**src/rtl/lcd_bus_controller.sv**
```systemverilog
// HD44780-style write-only bus sequencer: setup, enable strobe, hold, then execution wait.
// Latency: oDone at t0 + nibbles*(SETUP+EN_HIGH+HOLD) + wait + 1, where t0 is the accept cycle.
// Backpressure: start edges are accepted only in IDLE; edges seen while busy are dropped.
module lcd_bus_controller #(
  parameter int BUS_4BIT      = 0,
  parameter int SETUP_CYC     = 2,
  parameter int EN_HIGH_CYC   = 16,
  parameter int HOLD_CYC      = 2,
  parameter int EXEC_CYC      = 2000,
  parameter int LONG_EXEC_CYC = 82000
) (
  input  logic                                 iCLK,
  input  logic                                 iRST,
  input  logic                                 iStart,
  input  logic                                 iRS,
  input  logic [7:0]                           iDATA,
  output logic                                 oBusy,
  output logic                                 oDone,
  output logic                                 LCD_EN,
  output logic                                 LCD_RS,
  output logic                                 LCD_RW,
  output logic [(BUS_4BIT != 0 ? 4 : 8)-1:0]   LCD_DATA
);

  function automatic int max2(input int a, input int b);
    return (a > b) ? a : b;
  endfunction

  localparam int MAXP = max2(max2(max2(SETUP_CYC, EN_HIGH_CYC), max2(HOLD_CYC, EXEC_CYC)),
                             LONG_EXEC_CYC);
  localparam int CW   = $clog2(MAXP + 1);

  // Each phase loads (length - 1) on entry and leaves when the counter reaches zero.
  localparam logic [CW-1:0] SETUP_LD = CW'(SETUP_CYC - 1);
  localparam logic [CW-1:0] EN_LD    = CW'(EN_HIGH_CYC - 1);
  localparam logic [CW-1:0] HOLD_LD  = CW'(HOLD_CYC - 1);
  localparam logic [CW-1:0] EXEC_LD  = CW'(EXEC_CYC - 1);
  localparam logic [CW-1:0] LONG_LD  = CW'(LONG_EXEC_CYC - 1);

  typedef enum logic [2:0] {IDLE, SETUP, PULSE, HOLD, EXEC, DONE} state_t;

  state_t        state, state_nxt;
  logic [CW-1:0] cnt, cnt_nxt;
  logic          nib, nib_nxt;      // 1 while sending the low nibble on a 4-bit bus
  logic          start_q;
  logic          rs_q;
  logic [7:0]    dat_q;
  logic          start_edge;
  logic          accept;
  logic          long_wait;
  logic          drive;

  assign start_edge = iStart & ~start_q;

  // Clear-display (0x01) and return-home (0x02/0x03) commands need the long execution wait.
  assign long_wait = ~rs_q & ((dat_q[7:1] == 7'b0000_001) | (dat_q == 8'h01));

  // State, counter, nibble flag, start history and transfer latches.
  always_ff @(posedge iCLK) begin
    if (iRST) begin
      state   <= IDLE;
      cnt     <= '0;
      nib     <= 1'b0;
      start_q <= 1'b0;
      rs_q    <= 1'b0;
      dat_q   <= 8'h00;
    end else begin
      state   <= state_nxt;
      cnt     <= cnt_nxt;
      nib     <= nib_nxt;
      start_q <= iStart;
      if (accept) begin
        rs_q  <= iRS;
        dat_q <= iDATA;
      end
    end
  end

  // Next-state and counter reload; every transition reloads the counter for the new phase.
  always_comb begin
    state_nxt = state;
    cnt_nxt   = cnt;
    nib_nxt   = nib;
    accept    = 1'b0;
    case (state)
      IDLE: begin
        if (start_edge) begin
          state_nxt = SETUP;
          cnt_nxt   = SETUP_LD;
          nib_nxt   = 1'b0;
          accept    = 1'b1;
        end
      end
      SETUP: begin
        if (cnt == '0) begin
          state_nxt = PULSE;
          cnt_nxt   = EN_LD;
        end else begin
          cnt_nxt = cnt - CW'(1);
        end
      end
      PULSE: begin
        if (cnt == '0) begin
          state_nxt = HOLD;
          cnt_nxt   = HOLD_LD;
        end else begin
          cnt_nxt = cnt - CW'(1);
        end
      end
      HOLD: begin
        if (cnt == '0) begin
          if ((BUS_4BIT != 0) && !nib) begin
            state_nxt = SETUP;
            cnt_nxt   = SETUP_LD;
            nib_nxt   = 1'b1;
          end else begin
            state_nxt = EXEC;
            cnt_nxt   = long_wait ? LONG_LD : EXEC_LD;
          end
        end else begin
          cnt_nxt = cnt - CW'(1);
        end
      end
      EXEC: begin
        if (cnt == '0) begin
          state_nxt = DONE;
          cnt_nxt   = '0;
        end else begin
          cnt_nxt = cnt - CW'(1);
        end
      end
      DONE: begin
        state_nxt = IDLE;
        cnt_nxt   = '0;
      end
      default: begin
        state_nxt = IDLE;
        cnt_nxt   = '0;
      end
    endcase
  end

  // Moore outputs decoded from state so reset forces them low on the same edge.
  always_comb begin
    drive  = (state == SETUP) | (state == PULSE) | (state == HOLD);
    oBusy  = (state != IDLE);
    oDone  = (state == DONE);
    LCD_EN = (state == PULSE);
    LCD_RS = drive & rs_q;
    LCD_RW = 1'b0;
  end

  if (BUS_4BIT != 0) begin : g_bus4
    assign LCD_DATA = drive ? (nib ? dat_q[3:0] : dat_q[7:4]) : 4'h0;
  end else begin : g_bus8
    assign LCD_DATA = drive ? dat_q : 8'h00;
  end

endmodule

```
**config.mk**
```make
export PLATFORM = ihp-sg13g2
export DESIGN_NAME = lcd_bus_controller
export DESIGN_NICKNAME = d
export VERILOG_FILES = /design/src/rtl/lcd_bus_controller.sv
export SDC_FILE = /design/constraint.sdc
export NUM_CORES = 1
export LEC_CHECK = 0
export ABC_CLOCK_PERIOD_IN_PS = 2600
export BUFFER_PORTS_ARGS = -buffer_cell sg13g2_buf_2
export CAP_MARGIN = 30
export CORE_MARGIN = 20
export CORE_UTILIZATION = 42
export DETAILED_ROUTE_END_ITERATION = 6
export MAX_ROUTING_LAYER = Metal4
export SYNTH_ARGS = -nofsm -noshare
export SYNTH_HDL_FRONTEND = slang
export SYNTH_SLANG_ARGS = --single-unit
```
**constraint.sdc**
```tcl
create_clock -name iCLK -period 2.6 [get_ports iCLK]
set_clock_uncertainty 0.15 [all_clocks]
set_input_delay 0.78 -clock iCLK [delete_from_list [all_inputs] [get_ports iCLK]]
set_output_delay 0.78 -clock iCLK [all_outputs]
set_load 0.01 [all_outputs]
```
======== Yosys cells after proc, flatten, opt, wreduce, memory -nomap -nowiden ========
Cells that the tools add are included.
word-level totals
  register bits after elaboration ......... 30
  bits of input ports ..................... 12
  logic and storage cells ................. 46
  output and inout port bits .............. 13
operators by class
  equality and inequality tests ........... 12
  mux-type cells .......................... 16
  add/sub/neg operators ................... 1
  reductions and logical operators ........ 4
  bitwise operators ....................... 8
operators with widths
  cell                                                                      count
  17-bit 2-to-1 mux                                                         6
  17-bit case mux with 5 select lines                                       1
  17-bit logical NOT                                                        1
  17-bit by 1-bit subtractor with 17-bit output (second input constant)     1
  3-bit 2-to-1 mux                                                          5
  3-bit case mux with 5 select lines                                        1
  8-bit by 1-bit == test with 1-bit output (second input constant)          1
  8-bit 2-to-1 mux                                                          1
  2-bit inequality test (second input constant)                             4
  7-bit by 1-bit == test with 1-bit output (second input constant)          1
  3-bit by 2-bit == test with 1-bit output (second input constant)          2
  3-bit == test (second input constant)                                     2
  5-bit AND reduction                                                       1
  1-bit AND                                                                 3
  3-bit by 1-bit == test with 1-bit output (second input constant)          1
  3-bit logical NOT                                                         1
  1-bit bitwise OR                                                          3
  3-bit nonzero test                                                        1
  1-bit 2-to-1 mux                                                          2
  2-bit by 1-bit inequality test with 1-bit output (second input constant)  1
  1-bit inverter                                                            2

======== Logic depth before layout (Yosys ltp) ========
Gate-level depths: netlist (run 1).
  word-level depth ........................ 6
  depth in mapped cells ................... 7
  mapped depth without buffers ............ 5

======== Worst setup path before layout (run 1) ========
No wires, ideal clock.
  kind .................................... register to output
  start ................................... register state[1]
  end ..................................... output port LCD_DATA[0] (netlist bit)
  stages on the path, launching flop included .. 4
  setup slack ............................. 1.002 ns
  path buffers ............................ 0
  required time ........................... 1.670 ns
  data arrival time ....................... 0.668 ns
  path through ............................ dfrbpq_1 -> nor2_1 -> nor2_1 -> and2_1
between the ends
  word-level cells in the longest chain between the ends .. 4
  elaborated cells on any way between the ends .. 6
  classes of those cells .................. 3 x eq/ne; 1 x mux; 2 x bitwise
RTL lines
  what                                                                                                  RTL line  RTL
  from (decl)                                                                                           42        state_t state, state_nxt;
  from (signal assigned)                                                                                68        state <= state_nxt;
  3-bit by 1-bit == test with 1-bit output or 3-bit by 2-bit == test with 1-bit output (tied branches)  145       drive = (state == SETUP) | (state == PULSE) | (state == HOLD);
  1-bit bitwise OR                                                                                      145
  1-bit bitwise OR *                                                                                    145
  8-bit 2-to-1 mux *                                                                                    156       assign LCD_DATA = drive ? dat_q : 8'h00;
  to (decl)                                                                                             22        output logic [(BUS_4BIT != 0 ? 4 : 8)-1:0] LCD_DATA
Every way passes the cells marked *; elsewhere a longest branch is shown, timed or not.

======== Worst setup path in the final report (run 1) ========
  start ................................... register state[1]
  end ..................................... output port LCD_DATA[3] (netlist bit)
Same word-level chain as after synthesis.

==> qor.yml, run 1 <==
status: "finished, final reports clean"
row_count: 22
synth_top_area_share_pct: 44.4
routed-via-count: 1657
drv_fanout: 0
diodes: 0
dp_hpwl_mm: 4.62
hold_path_depth: 2
worstPathRequired_ns: 1.67
drive_gt1_share_pct: 12.8
synth-seq-area-share_pct: 44.4
ys.flop_type: "dfrbpq_1"
max_stage_delay_ns: 0.27
fp.dieH_um: 129
cp_max_fo: 8
wl_metal4_um: 119
min_to: "dat_q[1]"
cp-start-kind: "flip-flop"
cts_tree: "done"
layout.nets: 301
cpMostUsedCell: "nor2_1"
numPortBuffers: 23
synth_common_cells: "30 x dfrbpq_1, 30 x nand2_1, 28 x a21oi_1"
clock_latency_ns: 0.22
rsz0062_at_grt: "false"
topRoutingLayerUsed: "Metal4"
root_buffer: "buf_4"
syn2layout_area_growth_pct: 16.3
wl_metal2_mm: 3.00
synth_cells: 225
utilization_pct: 52.4
hold_buffers: 0
fin_crit_sh_pct: 78.9
regArea_um2: 1470
hold_ws_ns: 0.160
die_w_um: 129
cp_top_family: "simple AND/OR/NAND/NOR gates"
ioPinCount: 25
grtUsageTotal_pct: 7.26
hp-class: "flip-flop to flip-flop"
worst-path-buf-inv: 2
wl_metal3_mm: 2.86
h-tree-depth: 3
yosysUniqueCellTypes: 32
cts_setup_buffers: 0
critPathSlowestCell: "dfrbpq_1"
critical_path_class: "flip-flop to output port"
core_area_um2: 7340
synth_top_area_cell: "dfrbpq_1"
tightest_slew_ns: 0.317
dieArea_um2: 16600
grt_pass1_vias: 1651
rr_worst_depth: 6
drc: 0
avgSynthCellArea_um2: 14.7
multi_input_area_um2: 1650
fmax_mhz: 487
synth_area_leaders: "dfrbpq_1 44%, a21oi_1 7.7%, nand2_1 6.6%"
place_congestion: 0.629
postRouteWirelength_mm: 5.98
start_util_pct: 45.0
yosys_register_bits: 30
min-delay-start: "dat_q[1]"
cp.arrival_ns: 1.12
regToRegSetupSlack_ns: 0.90
p_leak_uw: 0.230
grt_max_degree: 9
maxCapViolCount: 0
finalSetupTns_ns: 0
wl_per_cell_um: 20.7
fillerInstances: 442
r2r-end: "cnt[16]"
dr.pass1.iters: 4
setup_viol: 0
ir_worst_vdd_mv: 6.45
power.density_nw_per_um2: 524
grt_pass1_wl_mm: 9.50
end_kind: "output port"
synth_warnings: 1
numCtsBuffers: 9
cts.repair.resized: 0
cts.sinks: 30
power.total_uw: 2010
slew_headroom_pct: 87.4
ant_nets: 0
netlist_area_um2: 3310
overflow: 0
initialDrtViolationCount: 55
antenna_found_initial: 0
avgViaCountPerCell: 5.73
worstPathCellList: "nor2_1, nor2_1, buf_1, and2_1, buf_2"
min_period_ns: 2.05
clock_path_buffers: 2
drv_slew: 0
clk_pin_slew_ns: 0.03
timing_hold_violations_final: 0
r2r_start: "cnt[0]"
taps: 0
-- power breakdown --
group | switching, uW | internal, uW
registers | 75.9 | 790
clock network | 110 | 128
logic | 555 | 354
-- per-stage QoR --
step                      cell area (um^2)  setup slack, ns  cells
after floorplan                       3520             1.00    254
after global placement                3710            0.696    278
after detailed placement              3710            0.677    278
after CTS                             3850            0.523    289
after global routing                  3850            0.435    289
final                                 3850            0.548    289
-- worst reg2reg max path, stage by stage (launching register included) --
cell	delay (ns)
dfrbpq_1	0.24
nor4_2	0.24
nand4_1	0.34
buf_1	0.19
nor4_1	0.20
nand3b_1	0.13
a21oi_1	0.09
-- routing by layer --
metal	track usage, %	vias up
Metal5	-	-
Metal4	0	0
Metal3	9.05	29
Metal2	12.2	725
Metal1	-	903
-- sequential cells by signal, indices dropped and copies added, names as in the netlist --
name	flops
dat_q	8
start_q	1
rs_q	1
cnt	17
state	3
-- layout by cell type (no fill, tap or decap), drive strengths merged, types with 9 or more instances in the layout --
cell    instances
o21ai          11
nor3            9
inv             9
tiehi          30
buf            47
and2           15
nor2           13
nand2          30
a21oi          29
dfrbpq         30
nor4           10
-- kinds of logic after synthesis --
family | Yosys count | share of synthesized area (%)
buf+inv | 21 | 5.10
xor+xnor | 4 | 1.76
flops | 30 | 44.4
compound gates | 47 | 13.8
other cells | 2 | 0.439
mux | 1 | 0.603
simple gates | 120 | 33.9
-- how the worst max path moves through the flow --
stage,start,end,slack [ns],depth (start not counted)
after CTS,state[1],LCD_DATA[3],0.52,5
final,state[1],LCD_DATA[3],0.55,5
after global routing,state[1],LCD_DATA[3],0.44,5
after global placement,iStart,cnt[15],0.70,7
after detailed placement,iStart,cnt[15],0.68,7
after floorplan,state[1],LCD_DATA[0],1.00,3
-- layout make-up --
type                       count  share of cell area, %
clock inverter                 2                  0.283
multi-input combinational    172                   43.0
tie                           31                   5.85
inverter                       7                  0.991
clock buffer                   9                   3.40
sequential                    30                   38.2
timing repair buffer          38                   8.25
(Power assumes the default switching activity.)
==> run 2, diff against run 1 <==
--- a/config.mk
+++ b/config.mk
@@ -5,7 +5,7 @@
 export SDC_FILE = /design/constraint.sdc
 export NUM_CORES = 1
 export LEC_CHECK = 0
-export ABC_CLOCK_PERIOD_IN_PS = 2600
+export ABC_CLOCK_PERIOD_IN_PS = 1800
 export BUFFER_PORTS_ARGS = -buffer_cell sg13g2_buf_2
 export CAP_MARGIN = 30
 export CORE_MARGIN = 20
==> constraint.sdc (replaced) <==
create_clock -name iCLK -period 1.8 [get_ports iCLK]
set_clock_uncertainty 0.15 [all_clocks]
set_input_delay 0.54 -clock iCLK [delete_from_list [all_inputs] [get_ports iCLK]]
set_output_delay 0.54 -clock iCLK [all_outputs]
set_load 0.01 [all_outputs]
==> run 2 against run 1 <==
Compared with the run above:
- power up 46%
- non-clock buffer count up 4
- clock power up 46%
- combinational power up 49%
- count of clock-buffer cells in the layout unchanged
- core utilization up 0.49 points
- register-to-register slack worse by 0.62 ns
- critical endpoint is now LCD_DATA[4]
==> qor.yml, run 2 (same netlist as run 1, synthesis figures left out) <==
status: "finished, final reports clean"
ir_worst_vdd_mv: 6.27
critical_path_class: "flip-flop to output port"
core_area_um2: 7340
grt_use_metal2_pct: 13.0
drc: 0
clock_path_buffers: 2
timing_hold_violations_final: 0
pwr-share-comb_pct: 45.8
tightest_slew_ns: 0.233
cp-start-kind: "flip-flop"
layout.nets: 305
hold_ws_ns: 0.162
fmax_mhz: 587
power.share.sequential_pct: 42.4
power.density_nw_per_um2: 758
cpMostUsedCell: "buf_2"
wl_metal4_um: 170
fp.dieH_um: 129
dr.pass1.iters: 4
hp-class: "flip-flop to flip-flop"
hold_buffers: 0
dp_worst_setup_slack_ns: 0.202
min_period_ns: 1.70
drv_fanout: 0
avgViaCountPerCell: 5.69
metal3_usage_pct: 9.36
antenna_found_initial: 0
drive_gt1_share_pct: 13.7
initialDrtViolationCount: 70
net-switching-power_uw: 1080
cp_max_fo: 8
worst-path-buf-inv: 2
busiest_layer: "Metal2"
multi_input_area_um2: 1660
drv_slew: 0
max_stage_delay_ns: 0.26
fillerInstances: 443
pwr-share-clk_pct: 11.8
row_count: 22
p_leak_uw: 0.228
dieArea_um2: 16600
h-tree-depth: 3
wl_metal3_mm: 2.83
largest_reg_flops: 17
end_kind: "output port"
rsz0062_at_grt: "false"
grtUsageTotal_pct: 7.71
wl_metal2_mm: 3.12
diodes: 0
cts.sinks: 30
critPathSlowestCell: "dfrbpq_1"
wl_per_cell_um: 20.9
grt_pass1_vias: 1684
place_congestion: 0.630
clock_latency_ns: 0.23
die_w_um: 129
grt_max_degree: 9
maxCapViolCount: 0
largest_register: "cnt"
fin_crit_sh_pct: 94.7
grt_use_metal4_pct: 0.201
start_util_pct: 45.0
internal_power_uw: 1870
root_buffer: "buf_4"
setup_viol: 0
regArea_um2: 1470
syn2layout_area_growth_pct: 17.4
taps: 0
postRouteWirelength_mm: 6.11
top_regs: "cnt (17), dat_q (8), state (3)"
cts_setup_buffers: 0
cts.repair.resized: 1
cp.arrival_ns: 1.01
numCtsBuffers: 9
cts_tree: "done"
ioPinCount: 25
finalSetupTns_ns: 0
overflow: 0
dp_hpwl_mm: 4.77
cp_top_family: "simple AND/OR/NAND/NOR gates"
clk_pin_slew_ns: 0.04
slew_headroom_pct: 90.7
worstPathRequired_ns: 1.11
routed-via-count: 1666
fin_ws_ns: 0.0961
grt_pass1_wl_mm: 9.90
regToRegSetupSlack_ns: 0.28
ant_nets: 0
numPortBuffers: 23
final_cell_mix: "30 x nand2_1, 30 x dfrbpq_1, 30 x tiehi"
power.total_uw: 2940
switching_share_pct: 36.6
worstPathCellList: "nor2_2, nor2_1, buf_2, and2_1, buf_2"
[run 2: changes by cell type in the layout (fill, tap and decap cells not counted), sizes merged]
cell,previous run,this run
buf,47,51
[run 2: worst register-to-register path: stages, from the launching register on]
cell and delay (ns):
dfrbpq_1 0.22, nor4_2 0.22, nand4_1 0.13, buf_1 0.18, buf_1 0.12, nor4_1 0.18, xnor2_1 0.10, nor3_1 0.09
[run 2: power by group through the flow]
stage | sequential, uW | combinational (uW) | clock (uW)
3_5_place_dp | 1260 | 1340 | 0
5_1_grt | 1270 | 1510 | 392
6_report | 1250 | 1350 | 348
2_1_floorplan | 1230 | 1090 | 0
4_1_cts | 1250 | 1350 | 360
3_3_place_gp | 1260 | 1340 | 0
[run 2: metal layers]
layer   share of wire, %  up-vias
Metal1                 -      907
Metal2                51      733
Metal3                46       26
Metal4               2.8        0
Metal5                 0        -
[run 2: final cells by class]
type                    instances  share of cell area (%)
clock inverters                 2                   0.280
flip-flops and latches         30                    37.9
repair buffers                 42                    9.02
inverters                       7                   0.981
multi-input cells             172                    42.7
tie cells                      31                    5.79
clock buffers                   9                    3.36
[run 2: path summary, 6_finish.rpt]
path                       to      from  cells past startpoint
hold reg to reg      dat_q[1]  dat_q[1]                      2
setup reg to reg     state[1]    cnt[1]                      7
hold / removal       dat_q[1]  dat_q[1]                      2
setup / recovery  LCD_DATA[4]  state[1]                      5
[run 2: metrics by stage]
stage / cells / util (%) / cell area, um^2
floorplan: 254 / - / 3520
global placement: 282 / 50.9 / 3740
detailed placement: 282 / 50.9 / 3740
CTS: 293 / 52.8 / 3880
global route: 293 / 52.9 / 3880
finish: 293 / 52.9 / 3880
